Note: the PDK is modified. The flow below ran on ASAP7 with modified .lib files, in which the cells' delays, pin capacitances and power were randomly rescaled. The results are therefore not those of the original ASAP7. The other PDK files (.lef, .gds, wire RC) are unchanged.

`src/rtl/mole_game_if.sv`:
```
// Signal bundle between the mole game round controller and its surroundings:
// time base and switches in, LED drive, result pulses and BCD counters out.
interface mole_game_if #(
    parameter int LED_NUM      = 8,
    parameter int SCORE_DIGITS = 2
);
    logic                      start;
    logic                      tick;
    logic [LED_NUM-1:0]        sw;
    logic [LED_NUM-1:0]        led_state;
    logic                      hit;
    logic                      miss;
    logic [4*SCORE_DIGITS-1:0] score;
    logic [4*SCORE_DIGITS-1:0] misses;
    logic                      busy;
    logic                      game_over;

    modport master (
        output start, tick, sw,
        input  led_state, hit, miss, score, misses, busy, game_over
    );

    modport slave (
        input  start, tick, sw,
        output led_state, hit, miss, score, misses, busy, game_over
    );
endinterface

```
`src/rtl/mole_game_ctrl.sv`:
```
// Round controller for the LED/switch reaction game: lights a pseudo-random LED,
// judges the player's switch response against a tick timeout and keeps BCD tallies.
module mole_game_ctrl #(
    parameter int          LED_NUM       = 8,
    parameter int          TIMEOUT_TICKS = 4,
    parameter int          ROUNDS        = 16,
    parameter int          SCORE_DIGITS  = 2,
    parameter logic [15:0] LFSR_SEED     = 16'hACE1
) (
    input logic         clk,
    input logic         clr,
    mole_game_if.slave  bus
);
    localparam int IDX_W = (LED_NUM > 1) ? $clog2(LED_NUM) : 1;
    localparam int CW    = 4 * SCORE_DIGITS;
    localparam logic [IDX_W:0]  LED_CNT    = (IDX_W + 1)'(LED_NUM);
    localparam logic [IDX_W:0]  LED_LAST   = (IDX_W + 1)'(LED_NUM - 1);
    localparam logic [IDX_W:0]  IDX_ONE    = (IDX_W + 1)'(1);
    localparam logic [3:0]      TO_LAST    = 4'(TIMEOUT_TICKS - 1);
    localparam logic [6:0]      ROUND_LAST = 7'(ROUNDS);
    localparam logic [CW-1:0]   ALL9       = {SCORE_DIGITS{4'h9}};

    typedef enum logic [2:0] {IDLE, ARM, WAIT, RESULT, OVER} state_t;

    state_t             state, next_state;
    logic [LED_NUM-1:0] sw_m, sw_s, sw_ref, diff, target_oh, led;
    logic [15:0]        lfsr;
    logic [IDX_W-1:0]   target;
    logic [3:0]         tcnt;
    logic [6:0]         round_cnt;
    logic [CW-1:0]      score, misses;
    logic               hit_q, miss_q;
    logic               dec_hit, dec_miss, clear_game, tick_count, busy, game_over;

    // Galois form of x^16+x^14+x^13+x^11+1; a non-zero state never decays to zero.
    function automatic logic [15:0] lfsr_next(input logic [15:0] l);
        return {1'b0, l[15:1]} ^ (l[0] ? 16'hB400 : 16'h0000);
    endfunction

    function automatic logic [IDX_W-1:0] pick_target(input logic [IDX_W-1:0] low,
                                                     input logic [IDX_W-1:0] prev);
        logic [IDX_W:0] v;
        v = {1'b0, low};
        if (v >= LED_CNT) v = v - LED_CNT;
        if (v[IDX_W-1:0] == prev) v = (v == LED_LAST) ? '0 : v + IDX_ONE;
        return v[IDX_W-1:0];
    endfunction

    function automatic logic [CW-1:0] bcd_inc(input logic [CW-1:0] v);
        logic [CW-1:0] r;
        logic          carry;
        r     = v;
        carry = 1'b1;
        if (v == ALL9) return v;
        for (int i = 0; i < SCORE_DIGITS; i++) begin
            if (carry) begin
                if (r[4*i +: 4] == 4'd9) begin
                    r[4*i +: 4] = 4'd0;
                end else begin
                    r[4*i +: 4] = r[4*i +: 4] + 4'd1;
                    carry       = 1'b0;
                end
            end
        end
        return r;
    endfunction

    assign diff      = sw_s ^ sw_ref;
    assign target_oh = LED_NUM'(1) << target;

    always_ff @(posedge clk or negedge clr) begin
        if (!clr) state <= IDLE;
        else      state <= next_state;
    end

    always_comb begin
        next_state = state;
        dec_hit    = 1'b0;
        dec_miss   = 1'b0;
        clear_game = 1'b0;
        tick_count = 1'b0;
        led        = '0;
        busy       = 1'b0;
        game_over  = 1'b0;
        case (state)
            IDLE: begin
                if (bus.start) begin
                    clear_game = 1'b1;
                    next_state = ARM;
                end
            end
            ARM: begin
                busy       = 1'b1;
                next_state = WAIT;
            end
            WAIT: begin
                busy = 1'b1;
                led  = target_oh;
                // Any switch movement outranks a coincident final tick.
                if (diff != '0) begin
                    next_state = RESULT;
                    if (diff == target_oh) dec_hit  = 1'b1;
                    else                   dec_miss = 1'b1;
                end else if (bus.tick) begin
                    tick_count = 1'b1;
                    if (tcnt == TO_LAST) begin
                        dec_miss   = 1'b1;
                        next_state = RESULT;
                    end
                end
            end
            RESULT: begin
                busy = 1'b1;
                if (bus.tick) next_state = (round_cnt == ROUND_LAST) ? OVER : ARM;
            end
            OVER: begin
                led       = '1;
                game_over = 1'b1;
                if (bus.start) begin
                    clear_game = 1'b1;
                    next_state = ARM;
                end
            end
            default: next_state = IDLE;
        endcase
    end

    always_ff @(posedge clk or negedge clr) begin
        if (!clr) begin
            sw_m      <= '0;
            sw_s      <= '0;
            sw_ref    <= '0;
            lfsr      <= LFSR_SEED;
            target    <= '0;
            tcnt      <= '0;
            round_cnt <= '0;
            score     <= '0;
            misses    <= '0;
            hit_q     <= 1'b0;
            miss_q    <= 1'b0;
        end else begin
            sw_m   <= bus.sw;
            sw_s   <= sw_m;
            lfsr   <= lfsr_next(lfsr);
            hit_q  <= dec_hit;
            miss_q <= dec_miss;
            if (clear_game) begin
                score     <= '0;
                misses    <= '0;
                round_cnt <= '0;
            end
            if (state == ARM) begin
                target <= pick_target(lfsr[IDX_W-1:0], target);
                sw_ref <= sw_s;
                tcnt   <= '0;
            end
            if (tick_count) tcnt <= tcnt + 4'd1;
            if (dec_hit)    score  <= bcd_inc(score);
            if (dec_miss)   misses <= bcd_inc(misses);
            if (dec_hit || dec_miss) round_cnt <= round_cnt + 7'd1;
        end
    end

    assign bus.led_state = led;
    assign bus.hit       = hit_q;
    assign bus.miss      = miss_q;
    assign bus.score     = score;
    assign bus.misses    = misses;
    assign bus.busy      = busy;
    assign bus.game_over = game_over;
endmodule

```
`src/flat_wrapper.sv`:
```
// flat-port wrapper written by rule: the top's interface ports become plain ports
module mole_game_ctrl_flat 
#(
    parameter int          LED_NUM       = 8,
    parameter int          TIMEOUT_TICKS = 4,
    parameter int          ROUNDS        = 16,
    parameter int          SCORE_DIGITS  = 2,
    parameter logic [15:0] LFSR_SEED     = 16'hACE1
)
  (clk, clr, bus_start, bus_tick, bus_sw, bus_led_state, bus_hit, bus_miss, bus_score, bus_misses, bus_busy, bus_game_over);
  mole_game_if #(.LED_NUM(LED_NUM), .SCORE_DIGITS(SCORE_DIGITS)) bus_i ();
  input logic clk;
  input logic clr;
  input wire logic [$bits(bus_i.start)-1:0] bus_start;
  input wire logic [$bits(bus_i.tick)-1:0] bus_tick;
  input wire logic [$bits(bus_i.sw)-1:0] bus_sw;
  output wire logic [$bits(bus_i.led_state)-1:0] bus_led_state;
  output wire logic [$bits(bus_i.hit)-1:0] bus_hit;
  output wire logic [$bits(bus_i.miss)-1:0] bus_miss;
  output wire logic [$bits(bus_i.score)-1:0] bus_score;
  output wire logic [$bits(bus_i.misses)-1:0] bus_misses;
  output wire logic [$bits(bus_i.busy)-1:0] bus_busy;
  output wire logic [$bits(bus_i.game_over)-1:0] bus_game_over;
  assign bus_i.start = bus_start;
  assign bus_i.tick = bus_tick;
  assign bus_i.sw = bus_sw;
  assign bus_led_state = bus_i.led_state;
  assign bus_hit = bus_i.hit;
  assign bus_miss = bus_i.miss;
  assign bus_score = bus_i.score;
  assign bus_misses = bus_i.misses;
  assign bus_busy = bus_i.busy;
  assign bus_game_over = bus_i.game_over;
  mole_game_ctrl #(.LED_NUM(LED_NUM), .TIMEOUT_TICKS(TIMEOUT_TICKS), .ROUNDS(ROUNDS), .SCORE_DIGITS(SCORE_DIGITS), .LFSR_SEED(LFSR_SEED)) u_core (.clk(clk), .clr(clr), .bus(bus_i));
endmodule
```
`config.mk`:
```
export PLATFORM = asap7
export DESIGN_NAME = mole_game_ctrl_flat
export DESIGN_NICKNAME = d
export VERILOG_FILES = /design/src/rtl/mole_game_if.sv /design/src/rtl/mole_game_ctrl.sv /design/src/flat_wrapper.sv
export SDC_FILE = /design/constraint.sdc
export NUM_CORES = 1
export LEC_CHECK = 0
export ABC_AREA = 1
export BC_NLDM_LIB_FILES = /design/modified/asap7sc7p5t_AO_RVT_FF_nldm_211120.lib /design/modified/asap7sc7p5t_INVBUF_RVT_FF_nldm_220122.lib /design/modified/asap7sc7p5t_OA_RVT_FF_nldm_211120.lib /design/modified/asap7sc7p5t_SIMPLE_RVT_FF_nldm_211120.lib /design/modified/asap7sc7p5t_SEQ_RVT_FF_nldm_220123.lib
export BUFFER_PORTS_ARGS = -buffer_cell BUFx2_ASAP7_75t_R
export CAP_MARGIN = 40
export CORE_MARGIN = 2
export CORE_UTILIZATION = 50
export CORNER = BC
export DETAILED_ROUTE_END_ITERATION = 10
export PLACE_DENSITY = 0.78
export REMOVE_ABC_BUFFERS = 1
export SYNTH_ARGS = -nofsm -noshare
export SYNTH_HDL_FRONTEND = slang
export SYNTH_SLANG_ARGS = --single-unit
```
`constraint.sdc`:
```
# times in ps, capacitances in fF
create_clock -name clk -period 130 [get_ports clk]
set_clock_uncertainty 5 [all_clocks]
set_input_delay 13 -clock clk [delete_from_list [all_inputs] [get_ports clk]]
set_output_delay 13 -clock clk [all_outputs]
set_load 2 [all_outputs]
```
`asap7_excerpts/config.mk`:
```
# Some lines of asap7/config.mk
# The design's config.mk overrides what is set with ?=.
export DONT_USE_CELLS          = *x1p*_ASAP7* *xp*_ASAP7*
export DONT_USE_CELLS          += SDF* ICG*
export PLACE_DENSITY ?= 0.60
export MIN_ROUTING_LAYER       ?= M2
export MIN_CLK_ROUTING_LAYER   ?= M4
export MAX_ROUTING_LAYER       ?= M7
```
`asap7_excerpts/tech.lef`:
```
# Some lines of asap7/lef/asap7_tech_1x_201209.lef
LAYER M1
  TYPE ROUTING ;
  DIRECTION VERTICAL ;
  PITCH 0.036 ;
  WIDTH 0.018 ;
END M1
LAYER M2
  TYPE ROUTING ;
  DIRECTION HORIZONTAL ;
  WIDTH 0.018 ;
  PITCH 0.045 0.036 ;
END M2
LAYER M3
  TYPE ROUTING ;
  DIRECTION VERTICAL ;
  PITCH 0.036 ;
  WIDTH 0.018 ;
END M3
LAYER M4
  TYPE ROUTING ;
  DIRECTION HORIZONTAL ;
  PITCH 0.048 ;
  WIDTH 0.024 ;
END M4
LAYER M5
  TYPE ROUTING ;
  DIRECTION VERTICAL ;
  PITCH 0.048 ;
  WIDTH 0.024 ;
END M5
LAYER M6
  TYPE ROUTING ;
  DIRECTION HORIZONTAL ;
  PITCH 0.064 ;
  WIDTH 0.032 ;
END M6
LAYER M7
  TYPE ROUTING ;
  DIRECTION VERTICAL ;
  PITCH 0.064 ;
  WIDTH 0.032 ;
  TYPE ROUTING ;
  DIRECTION VERTICAL ;
END M7
# Some lines of asap7/lef/asap7sc7p5t_28_R_1x_220121a.lef
SITE asap7sc7p5t
  CLASS CORE ;
  SIZE 0.054 BY 0.270 ;
END asap7sc7p5t
```
`asap7_excerpts/setRC.tcl`:
```
# Some lines of asap7/setRC.tcl
# Resistance in kohm and capacitance in fF, per um of wire. Final timing uses extracted values instead.
set_layer_rc -layer M2 -resistance 4.62311E-02 -capacitance 1.84542E-01
set_layer_rc -layer M3 -resistance 3.63251E-02 -capacitance 1.53955E-01
set_layer_rc -layer M4 -resistance 2.03083E-02 -capacitance 1.89434E-01
set_layer_rc -layer M5 -resistance 1.93005E-02 -capacitance 1.71593E-01
set_layer_rc -layer M6 -resistance 1.18619E-02 -capacitance 1.76146E-01
set_layer_rc -layer M7 -resistance 1.25311E-02 -capacitance 1.47030E-01
set_wire_rc -signal -resistance 3.23151E-02 -capacitance 1.73323E-01
set_wire_rc -clock -resistance 5.13971E-02 -capacitance 1.44549E-01
```
`asap7_excerpts/modified/cells.lib`:
```
/* Modified .lib (not the original ASAP7 values) */
/* Excerpt of the modified library that the flow read. It holds, for a selection of cell families,
   the type with the most instances after synthesis of the first run. It also covers part of the
   worst setup path after layout of the first run. Delay tables are given for some arcs of that
   path, cut to the rows and columns near its slews and loads. The other tables are samples, cut to
   their first index points. All files have the units and conditions of the first. Everything else
   is left out. */
/* /design/modified/asap7sc7p5t_AO_RVT_FF_nldm_211120.lib (modified) */
library (asap7sc7p5t_AO_RVT_FF_nldm_211120) {
  delay_model : table_lookup;
  capacitive_load_unit (1,ff);
  leakage_power_unit : "1pW";
  time_unit : "1ps";
  voltage_unit : "1V";
  input_threshold_pct_fall : 50;
  input_threshold_pct_rise : 50;
  nom_voltage : 0.77;
  output_threshold_pct_fall : 50;
  output_threshold_pct_rise : 50;
  slew_lower_threshold_pct_fall : 10;
  slew_lower_threshold_pct_rise : 10;
  slew_upper_threshold_pct_fall : 90;
  slew_upper_threshold_pct_rise : 90;
  lu_table_template (delay_template_7x7_x1) {
    variable_1 : input_net_transition;
    variable_2 : total_output_net_capacitance;
  }
  cell (AO21x1_ASAP7_75t_R) {
    area : 0.08748;
    leakage_power () {
      value : 95.1375;
    }
    pin (Y) {
      direction : output;
      function : "(A1 * A2) + (B)";
      timing () {
        related_pin : "A1";
        timing_sense : positive_unate;
        timing_type : combinational;
        cell_fall (delay_template_7x7_x1) {
          index_1 ("5, 10, 20");
          index_2 ("0.72, 1.44");
          values ( \
            "10.8354, 12.4952", \
            "11.9697, 13.6285", \
            "14.1557, 15.8281" \
          );
        }
      }
    }
    pin (A1) {
      direction : input;
      capacitance : 0.489806;
    }
    pin (A2) {
      direction : input;
      capacitance : 0.500997;
    }
    pin (B) {
      direction : input;
      capacitance : 0.501226;
    }
  }
}
/* /design/modified/asap7sc7p5t_INVBUF_RVT_FF_nldm_220122.lib (modified) */
library (asap7sc7p5t_INVBUF_RVT_FF_nldm_211120) {
  lu_table_template (delay_template_7x7_x1) {
    variable_1 : input_net_transition;
    variable_2 : total_output_net_capacitance;
  }
  cell (BUFx2_ASAP7_75t_R) {
    area : 0.0729;
    leakage_power () {
      value : 131.338;
    }
    pin (Y) {
      direction : output;
      function : "A";
      timing () {
        related_pin : "A";
        timing_sense : positive_unate;
        timing_type : combinational;
        cell_fall (delay_template_7x7_x1) {
          index_1 ("5, 10, 20");
          index_2 ("1.44, 2.88");
          values ( \
            "6.96545, 8.11486", \
            "7.81716, 8.96745", \
            "9.44247, 10.5973" \
          );
        }
      }
    }
    pin (A) {
      direction : input;
      capacitance : 0.444322;
    }
  }
  cell (BUFx3_ASAP7_75t_R) {
    area : 0.08748;
    pin (Y) {
      direction : output;
      function : "A";
      timing () {
        related_pin : "A";
        timing_sense : positive_unate;
        timing_type : combinational;
        cell_fall (delay_template_7x7_x1) {
          index_1 ("5, 10");
          index_2 ("5.76, 11.52, 23.04");
          values ( \
            "8.58109, 11.0759, 15.7955", \
            "9.41741, 11.9132, 16.6399" \
          );
        }
      }
    }
    pin (A) {
      direction : input;
      capacitance : 0.534005;
    }
  }
  cell (INVx1_ASAP7_75t_R) {
    area : 0.04374;
    leakage_power () {
      value : 49.5766;
    }
    pin (Y) {
      direction : output;
      function : "!A";
      timing () {
        related_pin : "A";
        timing_sense : negative_unate;
        timing_type : combinational;
        cell_rise (delay_template_7x7_x1) {
          index_1 ("5, 10");
          index_2 ("0.72, 1.44, 2.88");
          values ( \
            "3.14032, 4.33438, 6.67255", \
            "4.03397, 5.35117, 7.6788" \
          );
        }
      }
    }
    pin (A) {
      direction : input;
      capacitance : 0.724739;
    }
  }
}
/* /design/modified/asap7sc7p5t_OA_RVT_FF_nldm_211120.lib (modified) */
library (asap7sc7p5t_OA_RVT_FF_nldm_211120) {
  lu_table_template (delay_template_7x7_x1) {
    variable_1 : input_net_transition;
    variable_2 : total_output_net_capacitance;
  }
  cell (OAI21x1_ASAP7_75t_R) {
    area : 0.11664;
    leakage_power () {
      value : 92.4903;
    }
    pin (Y) {
      direction : output;
      function : "(!A1 * !A2) + (!B)";
      timing () {
        related_pin : "A1";
        timing_sense : negative_unate;
        timing_type : combinational;
        cell_rise (delay_template_7x7_x1) {
          index_1 ("5, 10, 20");
          index_2 ("0.72, 1.44, 2.88");
          values ( \
            "4.04077, 5.05622, 7.02091", \
            "4.83865, 5.83816, 7.80886", \
            "6.17021, 7.40649, 9.51748" \
          );
        }
      }
    }
    pin (A1) {
      direction : input;
      capacitance : 1.42509;
    }
    pin (A2) {
      direction : input;
      capacitance : 1.24076;
    }
    pin (B) {
      direction : input;
      capacitance : 1.58572;
    }
  }
}
/* /design/modified/asap7sc7p5t_SIMPLE_RVT_FF_nldm_211120.lib (modified) */
library (asap7sc7p5t_SIMPLE_RVT_FF_nldm_250407) {
  lu_table_template (delay_template_7x7) {
    variable_1 : input_net_transition;
    variable_2 : total_output_net_capacitance;
  }
  power_lut_template (power_template_7x7) {
    variable_1 : input_transition_time;
    variable_2 : total_output_net_capacitance;
  }
  cell (AND2x2_ASAP7_75t_R) {
    area : 0.08748;
    cell_leakage_power : 72.1977;
    leakage_power () {
      value : 72.1977;
    }
    pin (Y) {
      direction : output;
      function : "(A * B)";
      timing () {
        related_pin : "A";
        timing_sense : positive_unate;
        timing_type : combinational;
        cell_rise (delay_template_7x7) {
          index_1 ("5, 10");
          index_2 ("1.44, 2.88");
          values ( \
            "13.1938, 15.453", \
            "14.0745, 16.3315" \
          );
        }
      }
    }
    pin (A) {
      direction : input;
      capacitance : 0.599459;
    }
    pin (B) {
      direction : input;
      capacitance : 0.611632;
    }
  }
  cell (NAND2x1_ASAP7_75t_R) {
    area : 0.08748;
    cell_leakage_power : 70.1019;
    leakage_power () {
      value : 70.1019;
    }
    pin (Y) {
      direction : output;
      function : "(!A) + (!B)";
      timing () {
        related_pin : "A";
        timing_sense : negative_unate;
        timing_type : combinational;
        cell_rise (delay_template_7x7) {
          index_1 ("5, 10, 20");
          index_2 ("0.72, 1.44");
          values ( \
            "4.18767, 5.26889", \
            "5.07275, 6.16043", \
            "6.63892, 7.93309" \
          );
        }
      }
      internal_power () {
        related_pin : "B";
        rise_power (power_template_7x7) {
          index_1 ("5, 10");
          index_2 ("0.72, 1.44");
          values ( \
            "0.269352, 0.294488", \
            "0.245665, 0.267473" \
          );
        }
      }
    }
    pin (A) {
      direction : input;
      capacitance : 0.863184;
    }
    pin (B) {
      direction : input;
      capacitance : 0.86444;
    }
  }
  cell (NOR2x1_ASAP7_75t_R) {
    area : 0.08748;
    cell_leakage_power : 60.0935;
    leakage_power () {
      value : 60.0935;
    }
    pin (Y) {
      direction : output;
      function : "(!A * !B)";
      timing () {
        related_pin : "A";
        timing_sense : negative_unate;
        timing_type : combinational;
        cell_fall (delay_template_7x7) {
          index_1 ("10, 20, 40, 80");
          index_2 ("0.72, 1.44, 2.88, 5.76");
          values ( \
            "4.32204, 5.24107, 7.00771, 10.4665", \
            "5.49193, 6.65693, 8.61079, 12.0908", \
            "7.06942, 8.60253, 11.1418, 15.2834", \
            "9.21157, 11.1811, 14.5336, 19.9675" \
          );
        }
      }
      timing () {
        related_pin : "B";
        timing_sense : negative_unate;
        timing_type : combinational;
        cell_fall (delay_template_7x7) {
          index_1 ("5, 10");
          index_2 ("1.44, 2.88");
          values ( \
            "3.86987, 5.64111", \
            "4.62688, 6.41539" \
          );
        }
      }
      internal_power () {
        related_pin : "B";
        rise_power (power_template_7x7) {
          index_1 ("5, 10, 20");
          index_2 ("0.72, 1.44, 2.88");
          values ( \
            "0.699332, 0.715494, 0.728492", \
            "0.681364, 0.694766, 0.712429", \
            "0.678188, 0.684989, 0.696253" \
          );
        }
      }
    }
    pin (A) {
      direction : input;
      capacitance : 1.01318;
    }
    pin (B) {
      direction : input;
      capacitance : 1.0269;
    }
  }
  cell (OR4x1_ASAP7_75t_R) {
    area : 0.10206;
    cell_leakage_power : 90.8258;
    leakage_power () {
      value : 90.8258;
    }
    pin (Y) {
      direction : output;
      function : "(A) + (B) + (C) + (D)";
      timing () {
        related_pin : "A";
        timing_sense : positive_unate;
        timing_type : combinational;
        cell_rise (delay_template_7x7) {
          index_1 ("5, 10");
          index_2 ("0.72, 1.44, 2.88");
          values ( \
            "5.6387, 6.80294, 8.98638", \
            "6.44437, 7.61001, 9.79983" \
          );
        }
      }
    }
    pin (A) {
      direction : input;
      capacitance : 0.650361;
    }
    pin (B) {
      direction : input;
      capacitance : 0.607509;
    }
    pin (C) {
      direction : input;
      capacitance : 0.606211;
    }
    pin (D) {
      direction : input;
      capacitance : 0.624139;
    }
  }
  cell (TIEHIx1_ASAP7_75t_R) {
    area : 0.04374;
    cell_leakage_power : 0.735119;
    leakage_power () {
      value : 0.735119;
    }
    pin (H) {
      direction : output;
      function : "1";
    }
  }
  cell (XOR2x2_ASAP7_75t_R) {
    area : 0.16038;
    cell_leakage_power : 121.444;
    leakage_power () {
      value : 121.444;
    }
    pin (Y) {
      direction : output;
      function : "(A * !B) + (!A * B)";
      timing () {
        related_pin : "A";
        timing_sense : non_unate;
        timing_type : combinational;
        cell_rise (delay_template_7x7) {
          index_1 ("5, 10");
          index_2 ("1.44, 2.88, 5.76");
          values ( \
            "15.9602, 17.7464, 20.7871", \
            "16.974, 18.7631, 21.8032" \
          );
        }
      }
    }
    pin (A) {
      direction : input;
      capacitance : 0.826536;
    }
    pin (B) {
      direction : input;
      capacitance : 0.897844;
    }
  }
}
/* /design/modified/asap7sc7p5t_SEQ_RVT_FF_nldm_220123.lib (modified) */
library (asap7sc7p5t_SEQ_RVT_FF_nldm_220123) {
  lu_table_template (delay_template_7x7) {
    variable_1 : input_net_transition;
    variable_2 : total_output_net_capacitance;
  }
  power_lut_template (passive_power_template_7x1) {
    variable_1 : input_transition_time;
  }
  cell (DFFASRHQNx1_ASAP7_75t_R) {
    area : 0.37908;
    leakage_power () {
      value : 150.63;
    }
    pin (QN) {
      direction : output;
      function : "IQN";
      timing () {
        related_pin : "CLK";
        timing_sense : non_unate;
        timing_type : rising_edge;
        cell_rise (delay_template_7x7) {
          index_1 ("5, 10, 20");
          index_2 ("2.88, 5.76");
          values ( \
            "29.1724, 35.2695", \
            "30.135, 36.2309", \
            "31.8409, 37.9387" \
          );
        }
      }
    }
    pin (CLK) {
      direction : input;
      capacitance : 0.477994;
      internal_power () {
        when : "(!D * !RESETN * !SETN * !QN)";
        rise_power (passive_power_template_7x1) {
          index_1 ("5, 10, 20");
          values ( \
            "0.46161, 0.454931, 0.448461" \
          );
        }
      }
    }
    pin (D) {
      direction : input;
      capacitance : 0.592258;
    }
    pin (RESETN) {
      direction : input;
      capacitance : 0.762764;
    }
    pin (SETN) {
      direction : input;
      capacitance : 1.10624;
    }
    ff (IQN,IQNN) {
      clear : "!SETN";
      clocked_on : "CLK";
      next_state : "!D";
      preset : "!RESETN";
    }
  }
}
```
# results with the modified .lib
Word level (Yosys, flattened, before mapping):

Cells that the tools add are included.

* $add $sub $neg: 7
* eq/ne operators: 23
* shifts and indexed selects: 1
* multiplexer cells: 51
* bitwise operators: 2
* reduce and logical (&&, ||, !) cells: 14

Operator list (count)
* $mux 8: 5
* $mux 4: 8
* $mux 1: 25
* $mux 3: 8
* $add 4x1->4 const B: 5
* $eq 4x4->1 const B: 4
* $eq 8x8->1 const B: 2
* $mux 16: 1
* $pmux 8 s2: 1
* $xor 15x16->16: 1
* $mux 7: 2
* $ne 3x3->1 const B: 4
* $pmux 3 s4: 1
* $eq 8x8->1: 1
* $reduce_bool 2->1: 4
* $reduce_bool 8->1: 1
* $shl 1x3->8 const A: 1
* $xor 8x8->8: 1
* $add 7x1->7 const B: 1
* $eq 7x5->1 const B: 1
* $eq 3x2->1 const B: 2
* $eq 3x3->1 const B: 2
* $reduce_and 3->1: 2
* $eq 4x2->1 const B: 1
* other kinds (13): 14

* bits in registers: 75
* input bits: 12
* output and inout port bits: 28

Logic depth before layout (Yosys ltp):

Gate-level depths: netlist of the first run.

* depth after elaboration: 11
* depth in mapped cells: 13

Worst setup path before layout of the first run:

OpenSTA, ideal clock, no wires.

* kind: register to register
* from: register u_core.sw_ref[0]
* to: register u_core.misses[5] (netlist: u_core.bus.misses[5])
* arrival time: 100.6 ps
* data required time: 115.9 ps
* slack: 15.3 ps
* cell stages (with the launch flop): 12
* path buffers: 0
* clock period less this slack: 114.7 ps
* path through: DFFASRHQNx1 > INVx2 > NAND2x1 > NAND2x1 > NAND2x1 > NOR2x1 > NAND2x1 > OAI21x1 > NOR2x2 > NAND3x2 > NAND3x1 > NAND2x2

* longest elaborated chain between the ends: 7

Ends and longest elaborated chain
* from (decl): RTL line mole_game_ctrl.sv:26 `logic [LED_NUM-1:0] sw_m, sw_s, sw_ref, diff, target_oh, led;`
* from (signal assigned): RTL line mole_game_ctrl.sv:154 `sw_ref <= sw_s;`
* $xor 8x8->8 *: RTL line mole_game_ctrl.sv:68 `assign diff = sw_s ^ sw_ref;`
* $eq 8x8->1: RTL line mole_game_ctrl.sv:102 `if (diff == target_oh) dec_hit = 1'b1;`
* $mux 1: RTL line mole_game_ctrl.sv:102
* $mux 1 *: RTL line mole_game_ctrl.sv:100 `if (diff != '0) begin`
* $mux 1 *: RTL line mole_game_ctrl.sv:85 `case (state)`
* net u_core.dec_miss: RTL line mole_game_ctrl.sv:33 `logic dec_hit, dec_miss, clear_game, tick_count, busy, game_over;`
* $ne 3x3->1 (no source line) / $reduce_bool 2->1 (equally long branches)
* $reduce_and 3->1 (no source line)
* to (signal assigned): RTL line mole_game_ctrl.sv:159 `if (dec_miss) misses <= bcd_inc(misses);`
* to (decl): RTL line mole_game_ctrl.sv:31 `logic [CW-1:0] score, misses;`

Mark *: on every way through the listed nets, which the timed path passes. The rest lies on a longest branch.
A chain may end at the register's enable or synchronous reset.

Worst setup path in the final report of the first run:

* from: register u_core.state[1]
* to: output bus_led_state[1]

* longest elaborated chain between the ends: 2

Ends and longest elaborated chain
* from (decl): RTL line mole_game_ctrl.sv:25 `state_t state, next_state;`
* from (signal assigned): RTL line mole_game_ctrl.sv:73 `else state <= next_state;`
* $eq 3x3->1 / $eq 3x2->1 (equally long branches): RTL line mole_game_ctrl.sv:85
* $pmux 8 s2 *: RTL line mole_game_ctrl.sv:85
* to (decl): RTL line flat_wrapper.sv:17 `output wire logic [$bits(bus_i.led_state)-1:0] bus_led_state;`

Mark *: on every way between the ends. The rest lies on a longest branch, timed or not.

The excerpt's cells in the synthesized netlist of the first run:

Instances and area
* NAND2x1: count 97, total area 8.486 sq um
* DFFASRHQNx1: count 75, total area 28.431 sq um
* INVx1: count 55, total area 2.406 sq um
* NOR2x1: count 51, total area 4.461 sq um
* XOR2x2: count 24, total area 3.849 sq um
* OAI21x1: count 14, total area 1.633 sq um
* AO21x1: count 14, total area 1.225 sq um
* AND2x2: count 9, total area 0.787 sq um
* BUFx2: count 8, total area 0.583 sq um
* OR4x1: count 6, total area 0.612 sq um
* BUFx3: count 2, total area 0.175 sq um
* TIEHIx1: count 1, total area 0.044 sq um
* types not in the excerpt (25): count 100, total area 13.020 sq um
* total: count 456, total area 65.712 sq um

Cell delays on the worst setup path of the routed design of the first run:

Loads are pin plus wire capacitance. Wire resistance can move a delay away from a plain table lookup.

* kind: register to output
* clock arrival at the launching flip-flop: 23.5 ps

Arcs
* DFFASRHQNx1: arc CLK->QN, edge in and out rise->rise, wire delay to the input 0.0 ps, input slew 10.2 ps, load 3.56 fF, arc delay 31.4 ps
* NOR2x1: arc A->Y, edge in and out rise->fall, wire delay to the input 0.6 ps, input slew 20.5 ps, load 2.35 fF, arc delay 7.9 ps
* INVx1: arc A->Y, edge in and out fall->rise, wire delay to the input 0.2 ps, input slew 9.5 ps, load 1.75 fF, arc delay 5.7 ps
* NOR2x1: arc B->Y, edge in and out rise->fall, wire delay to the input 0.1 ps, input slew 8.0 ps, load 2.18 fF, arc delay 5.1 ps
* BUFx3: arc A->Y, edge in and out fall->fall, wire delay to the input 0.2 ps, input slew 8.0 ps, load 9.58 fF, arc delay 9.9 ps
* AO21x1: arc A1->Y, edge in and out fall->fall, wire delay to the input 1.5 ps, input slew 11.9 ps, load 1.05 fF, arc delay 13.1 ps
* BUFx2: arc A->Y, edge in and out fall->fall, wire delay to the input 0.2 ps, input slew 6.8 ps, load 2.28 fF, arc delay 7.8 ps

* arrival time: 107.3 ps
* data required time: 112.0 ps
* slack: 4.7 ps

# results with the modified .lib
==> flow_summary.toml, run 1 <==
[drt]
dr.first_iter.drc_count = 79
m4_length_um = 106
wl_m3_um = 615
first_pass_iters = 3
wire_per_inst_um = 1.677
vias = 4276
top_layer_used = "M5"
wl_um = 1187
ant_nets = 0
viasPerCell = 6.040
drc_errors = 0
drt-m2-wl_um = 442

[worst_setup_path]
cp-end-kind = "primary output"
path_max_fanout = 11
critPathSlowestCell = "DFFASRHQNx1"
critPathRequiredTime_ps = 112
startpoint_type = "register"
cpMostUsedCell = "NOR2x1"
path_class = "reg -> out"
crit_family = "flip-flops"
cp.arrival_ps = 107
crit_chain = "NOR2x1 > INVx1 > NOR2x1 > BUFx3 > AO21x1 > BUFx2"
critical_path_buf_inv_count = 3
cpPeakStageDelay_ps = 31
regToRegSetupSlack_ps = 9

[final_layout]
final_cell_mix = "97 x NAND2x1, 78 x BUFx2, 75 x DFFASRHQNx1, 75 x TIEHIx1, 55 x INVx1"
layout_commonest_cell = "NAND2x1"
final_util_pct = 62.87
area_growth_syn_to_layout_pct = 20.68
n_antenna_cell = 0
drive_gt1_share_pct = 30.03
postLayoutCellArea_um2 = 79.30
nets = 633

[min_path]
hp-class = "in -> async"

[global_routing]
grt_pass1_vias = 4190
gr-total-overflow = 0
grt_pass1_wl_um = 2003
grt_max_degree = 25
grtUsageTotal_pct = 6.322

[floorplan]
row_count = 41
boundaryPins = 40
die_w_um = 15.46
start_util_pct = 52.10
die_area_um2 = 239.1
core_um2 = 126.1
die_height_um = 15.46

[synth]
synth_top_area_share_pct = 43.27
ys.flop_type = "DFFASRHQNx1"
netlist_instances = 456
synth_cell_types = 37
ys_top_cells_by_area = "DFFASRHQNx1 43%, NAND2x1 13%, NOR2x1 6.8%, XOR2x2 5.9%, INVx1 3.7%"
synth_seq_area_share_pct = 43.27
syn_area_per_cell_um2 = 0.1441
async_reset_ff_share_pct = 100.0
synth_warnings = 1
syn_area_um2 = 65.71
yosys.area.top_type = "DFFASRHQNx1"
ys_ff_latch = 75

[place]
port_buffers = 39
pre_cts_slack_ps = 11.17
place_area_um2 = 74.39
gp_congestion = 0.5520
hpwl_um = 916.1

[power]
pwr-share-seq_pct = 30.4
cell_internal_pwr_mw = 2.931
netSwitchingFraction_pct = 33.72
p_leak_nw = 43.35
p_comb_share_pct = 47.7
ir_worst_vdd_v = 0.01422
p_total_mw = 4.423
net-switching-power_mw = 1.491
clkPwrFrac_pct = 21.8
p_per_area_mw_per_mm2 = 55770

[cts]
root_buffer = "BUFx4"
cts.sinks = 75
ctsResizeCount = 0
cts_tree = "built"
postCtsSetupBuffers = 0
clk_pin_slew_ps = 11
ctsLongestPathBuffers = 2
htreeDepth = 3
cts_made_buffers = 9
clk_latency_ps = 24

[timing]
post-route-min-period_ps = 125.3
fmax_mhz = 7983
maxSlewViolCount = 0
slew_headroom_pct = 85.52
finalSetupViolCount = 0
rsz0062_at_grt = "false"
finalWorstSetupSlack_ps = 4.738
final-hold-violation-count = 0
tightest_slew_ps = 46.32
period_share_pct = 96.36
setup_tns_ps = 0

[flow_run]
cap_violations = 0

[run_status]
outcome = "completed"
[per-layer routing]
metal	vias to the layer above	global-route usage (%)
M3	201	13.25
M5	0	1.343
M2	2404	13.57
M4	28	2.569
M1	1643	-
M6	0	0
M7	-	0
[registers in the layout, summed over array words and instances (netlist names), 4 cells and up]
name               count
u_core.lfsr           16
u_core.bus.misses      8
u_core.bus.score       8
u_core.sw_m            8
u_core.sw_ref          8
u_core.sw_s            8
u_core.round_cnt       7
u_core.tcnt            4
[worst paths after layout]
check | start | endpoint | cells past startpoint
worst max-delay path | u_core.state[1] | bus_led_state[1] | 6
worst min-delay path | clr | u_core.lfsr[5] | 4
worst max register to register | u_core.target[2] | u_core.bus.misses[5] | 13
worst min register to register | u_core.lfsr[12] | u_core.lfsr[11] | 1
max in group asynchronous | clr | u_core.bus.score[2] | 5
min in group clk | bus_start | u_core.state[1] | 5
[synth_stat cells, types with 6 or more instances]
cell type    count
OR4x1            6
OAI21x1         14
XOR2x2          24
NAND2x2         13
NAND3x1         12
OAI22x1         11
AOI21x1          9
AO21x1          14
BUFx2            8
XNOR2x1          7
INVx1           55
AND2x2           9
NAND2x1         97
NOR2x1          51
DFFASRHQNx1     75
INVx2           13
[layout make-up]
type                    count  area, um2
tie cells                  75      3.281
repair buffers             93      7.057
clock buffers              13      1.808
inverters                  70      3.324
clock inverters             3     0.2624
flip-flops and latches     75      28.43
well taps                  82      2.391
multi-input cells         297      32.75
fillers                   638      46.83
[through the flow]
step	instances	hold slack (ps)
4_1_cts	707	0.1557
2_1_floorplan	517	-8.249
3_3_place_gp	653	7.378
6_report	708	0.01039
3_5_place_dp	653	7.402
5_1_grt	708	0.7394
[cells by family (layout without fill, tap and decap cells)]
logic type / after synthesis / count (layout) / share of synthesized area [%]
AND/OR/NAND/NOR: 206 / 206 / 31.44
other: 1 / 75 / 0.06656
flip-flops: 75 / 75 / 43.27
AO/OA/AOI/OAI: 56 / 56 / 9.696
XOR/XNOR: 35 / 35 / 8.698
buffers and inverters: 83 / 179 / 6.834
[power by group through the flow]
stage	sequential, mW	clock, mW	combinational (mW)
6_report	1.35	0.966	2.11
2_1_floorplan	1.38	0	1.67
3_5_place_dp	1.36	0	2.07
5_1_grt	1.36	1.00	2.20
4_1_cts	1.35	0.972	2.12
3_3_place_gp	1.36	0	2.05
[timing repair]
action,4_1_cts,5_1_grt
hold endpoints to repair,36,1
hold buffers,38,1
endpoints found under the setup margin,0,1
[worst register-to-register path: stages, from the launching register on]
cell	delay (ps)
DFFASRHQNx1	29
BUFx6f	10
INVx4	7
NAND2x2	7
INVx2	4
NAND2x1	5
NAND2x1	3
NOR2x1	4
NAND2x1	7
NOR2x1	6
NOR2x2	6
NAND3x2	10
NAND3x1	6
NAND2x2	5
Power figures use the tool's default switching activity.
==> inputs of run 2 (changes only) <==
Settings changed: ABC_AREA 1 to unset, PLACE_DENSITY 0.78 to 0.79.
# results with the modified .lib
==> flow_summary.toml, run 2 <==
[run_status]
outcome = "complete, but fails checks"
violations = "setup timing"

[worst_setup_path]
startpoint_type = "register"
worstReg2RegEnd = "u_core.bus.score[5]"
ff2ff_path_depth = 9
regToRegSetupSlack_ps = -29
path_max_fanout = 7
cp.arrival_ps = 168
worstReg2RegStart = "u_core.target[1]"
critPathRequiredTime_ps = 139
path_class = "reg -> reg"
cp-end-kind = "register"
cp-startpoint = "u_core.target[1]"
cp-endpoint = "u_core.bus.score[5]"

[global_routing]
gr-total-overflow = 0
grt_pass1_vias = 4003
grt_pass1_wl_um = 1856
grt_max_degree = 33
grtUsageTotal_pct = 6.563

[final_layout]
n_antenna_cell = 0
final_cell_mix = "88 x BUFx3, 76 x BUFx2, 75 x DFFASRHQNx1, 75 x TIEHIx1, 55 x INVx1"
layout.cells.non_filler = 679
layout_commonest_cell = "BUFx3"
nets = 610
area_growth_syn_to_layout_pct = 34.22
final_util_pct = 70.30
drive_gt1_share_pct = 45.61
regMostFlops = "u_core.lfsr"
largest_register_ffs = 16

[timing]
tightest_slew_ps = 70.59
finalSetupViolCount = 32
fmax_mhz = 6276
finalWorstSetupSlack_ps = -29.35
period_share_pct = 122.6
slew_headroom_pct = 77.94
maxSlewViolCount = 0
hold_slack_ps = 1.336
post-route-min-period_ps = 159.3
rsz0062_at_grt = "true"
setup_tns_ps = -590.8
final-hold-violation-count = 0

[power]
p_comb_share_pct = 62.7
ir_worst_vdd_v = 0.02458
p_per_area_mw_per_mm2 = 64350
cell_internal_pwr_mw = 3.586
net-switching-power_mw = 1.327
netSwitchingFraction_pct = 27.01
pwr-share-seq_pct = 25.3
clkPwrFrac_pct = 12.0
p_leak_nw = 48.22

[place]
port_buffers = 39
dpl.cell_count = 615
gp_congestion = 0.5598
hpwl_um = 830.2

[floorplan]
core_um2 = 108.6
row_count = 38
die_height_um = 14.67
die_area_um2 = 215.1
die_w_um = 14.67
boundaryPins = 40
start_util_pct = 52.38

[synth]
syn_area_per_cell_um2 = 0.1550
synth_warnings = 1
synth_top_area_share_pct = 49.99
netlist_instances = 367
ys.flop_type = "DFFASRHQNx1"
synth_cell_types = 40
async_reset_ff_share_pct = 100.0
ys_top_cells_by_area = "DFFASRHQNx1 50%, XNOR2x2 6.5%, INVx1 4.4%, AO21x1 4.3%, AND2x2 3.8%"
yosysMostFrequentCell = "DFFASRHQNx1"
yosys.area.top_type = "DFFASRHQNx1"
syn_area_um2 = 56.88
synth_commonest_cells = "75 x DFFASRHQNx1, 57 x INVx1, 28 x AO21x1, 25 x AND2x2, 23 x XNOR2x2"
synth_seq_area_share_pct = 49.99
ys_ff_latch = 75

[drt]
viasPerCell = 6.085
wl_m3_um = 618
first_pass_iters = 4
m4_length_um = 117
vias = 4132
wire_per_inst_um = 1.691
drt-m2-wl_um = 396
wl_um = 1148
ant_nets = 0
drc_errors = 0
top_layer_used = "M5"
dr.first_iter.drc_count = 148

[cts]
clk_latency_ps = 24
cts_tree = "built"
cts.sinks = 75
ctsLongestPathBuffers = 2
cts_made_buffers = 9
clk_pin_slew_ps = 16
root_buffer = "BUFx2"
htreeDepth = 3

[flow_run]
cap_violations = 0

[min_path]
hp-class = "in -> async"
-- run 2: worst max-delay path, cell delays in order (launching register included) --
cell         delay (ps)
DFFASRHQNx1          26
BUFx6f                8
AND2x4               13
AND2x4               13
XOR2x1               10
AND4x1               22
AND3x1               17
BUFx3                 8
AND3x1               15
AO21x2                9
-- run 2: repair_timing --
action / CTS / global route
gates resized for setup: 9 / 16
endpoints found under the setup margin: 38 / 40
hold buffers: 34 / 0
setup buffers: 13 / 6
hold endpoints to repair: 31 / 0
pin swaps: 31 / 31
-- run 2: layer usage --
| metal | up-vias | global-route usage [%] |
|---|---|---|
| M6 | 0 | 0 |
| M2 | 2268 | 13.75 |
| M3 | 257 | 14.60 |
| M1 | 1578 | - |
| M5 | 0 | 1.451 |
| M4 | 29 | 1.935 |
| M7 | - | 0 |
-- run 2: final cells by class --
cell class              count  area [um2]
fillers                   525       32.25
flip-flops and latches     75       28.43
clock buffers              10      0.8019
well taps                  76       2.216
tie cells                  75       3.281
multi-input cells         213       24.36
repair buffers            165       14.04
clock inverters             6      0.5103
inverters                  59       2.697
-- run 2: through the flow --
stage               area, um2  power (mW)  setup slack, ps
floorplan               58.10       2.988           -47.33
global placement        70.28       3.985           -26.15
detailed placement      70.28       4.013           -27.85
CTS                     75.22       4.756           -26.81
global route            76.34       5.032           -32.63
finish                  76.34       4.913           -29.35
-- run 2: cells by family after synthesis --
logic type / Yosys count / share of synthesized area, %
DFF: 75 / 49.99
xor gates and xnor gates: 34 / 9.690
AOI/OAI and AO/OA: 72 / 13.59
other: 1 / 0.07690
buffers and inverters: 78 / 8.229
and+or+nand+nor: 107 / 18.43
-- run 2: how the worst min path moves through the flow --
stage	depth (start not counted)	slack, ps	to
finish	2	1	u_core.lfsr[14]
global route	2	1	u_core.sw_s[5]
CTS	2	2	u_core.lfsr[12]
detailed placement	1	7	u_core.sw_m[0]
global placement	1	7	u_core.sw_m[5]
floorplan	0	-8	u_core.lfsr[0]
-- run 2: power by group through the flow --
stage | Clock, mW | Sequential (mW) | Combinational, mW
6_report | 0.589 | 1.24 | 3.08
5_1_grt | 0.618 | 1.25 | 3.16
4_1_cts | 0.592 | 1.24 | 2.92
3_5_place_dp | 0 | 1.27 | 2.75
3_3_place_gp | 0 | 1.26 | 2.72
2_1_floorplan | 0 | 1.33 | 1.65
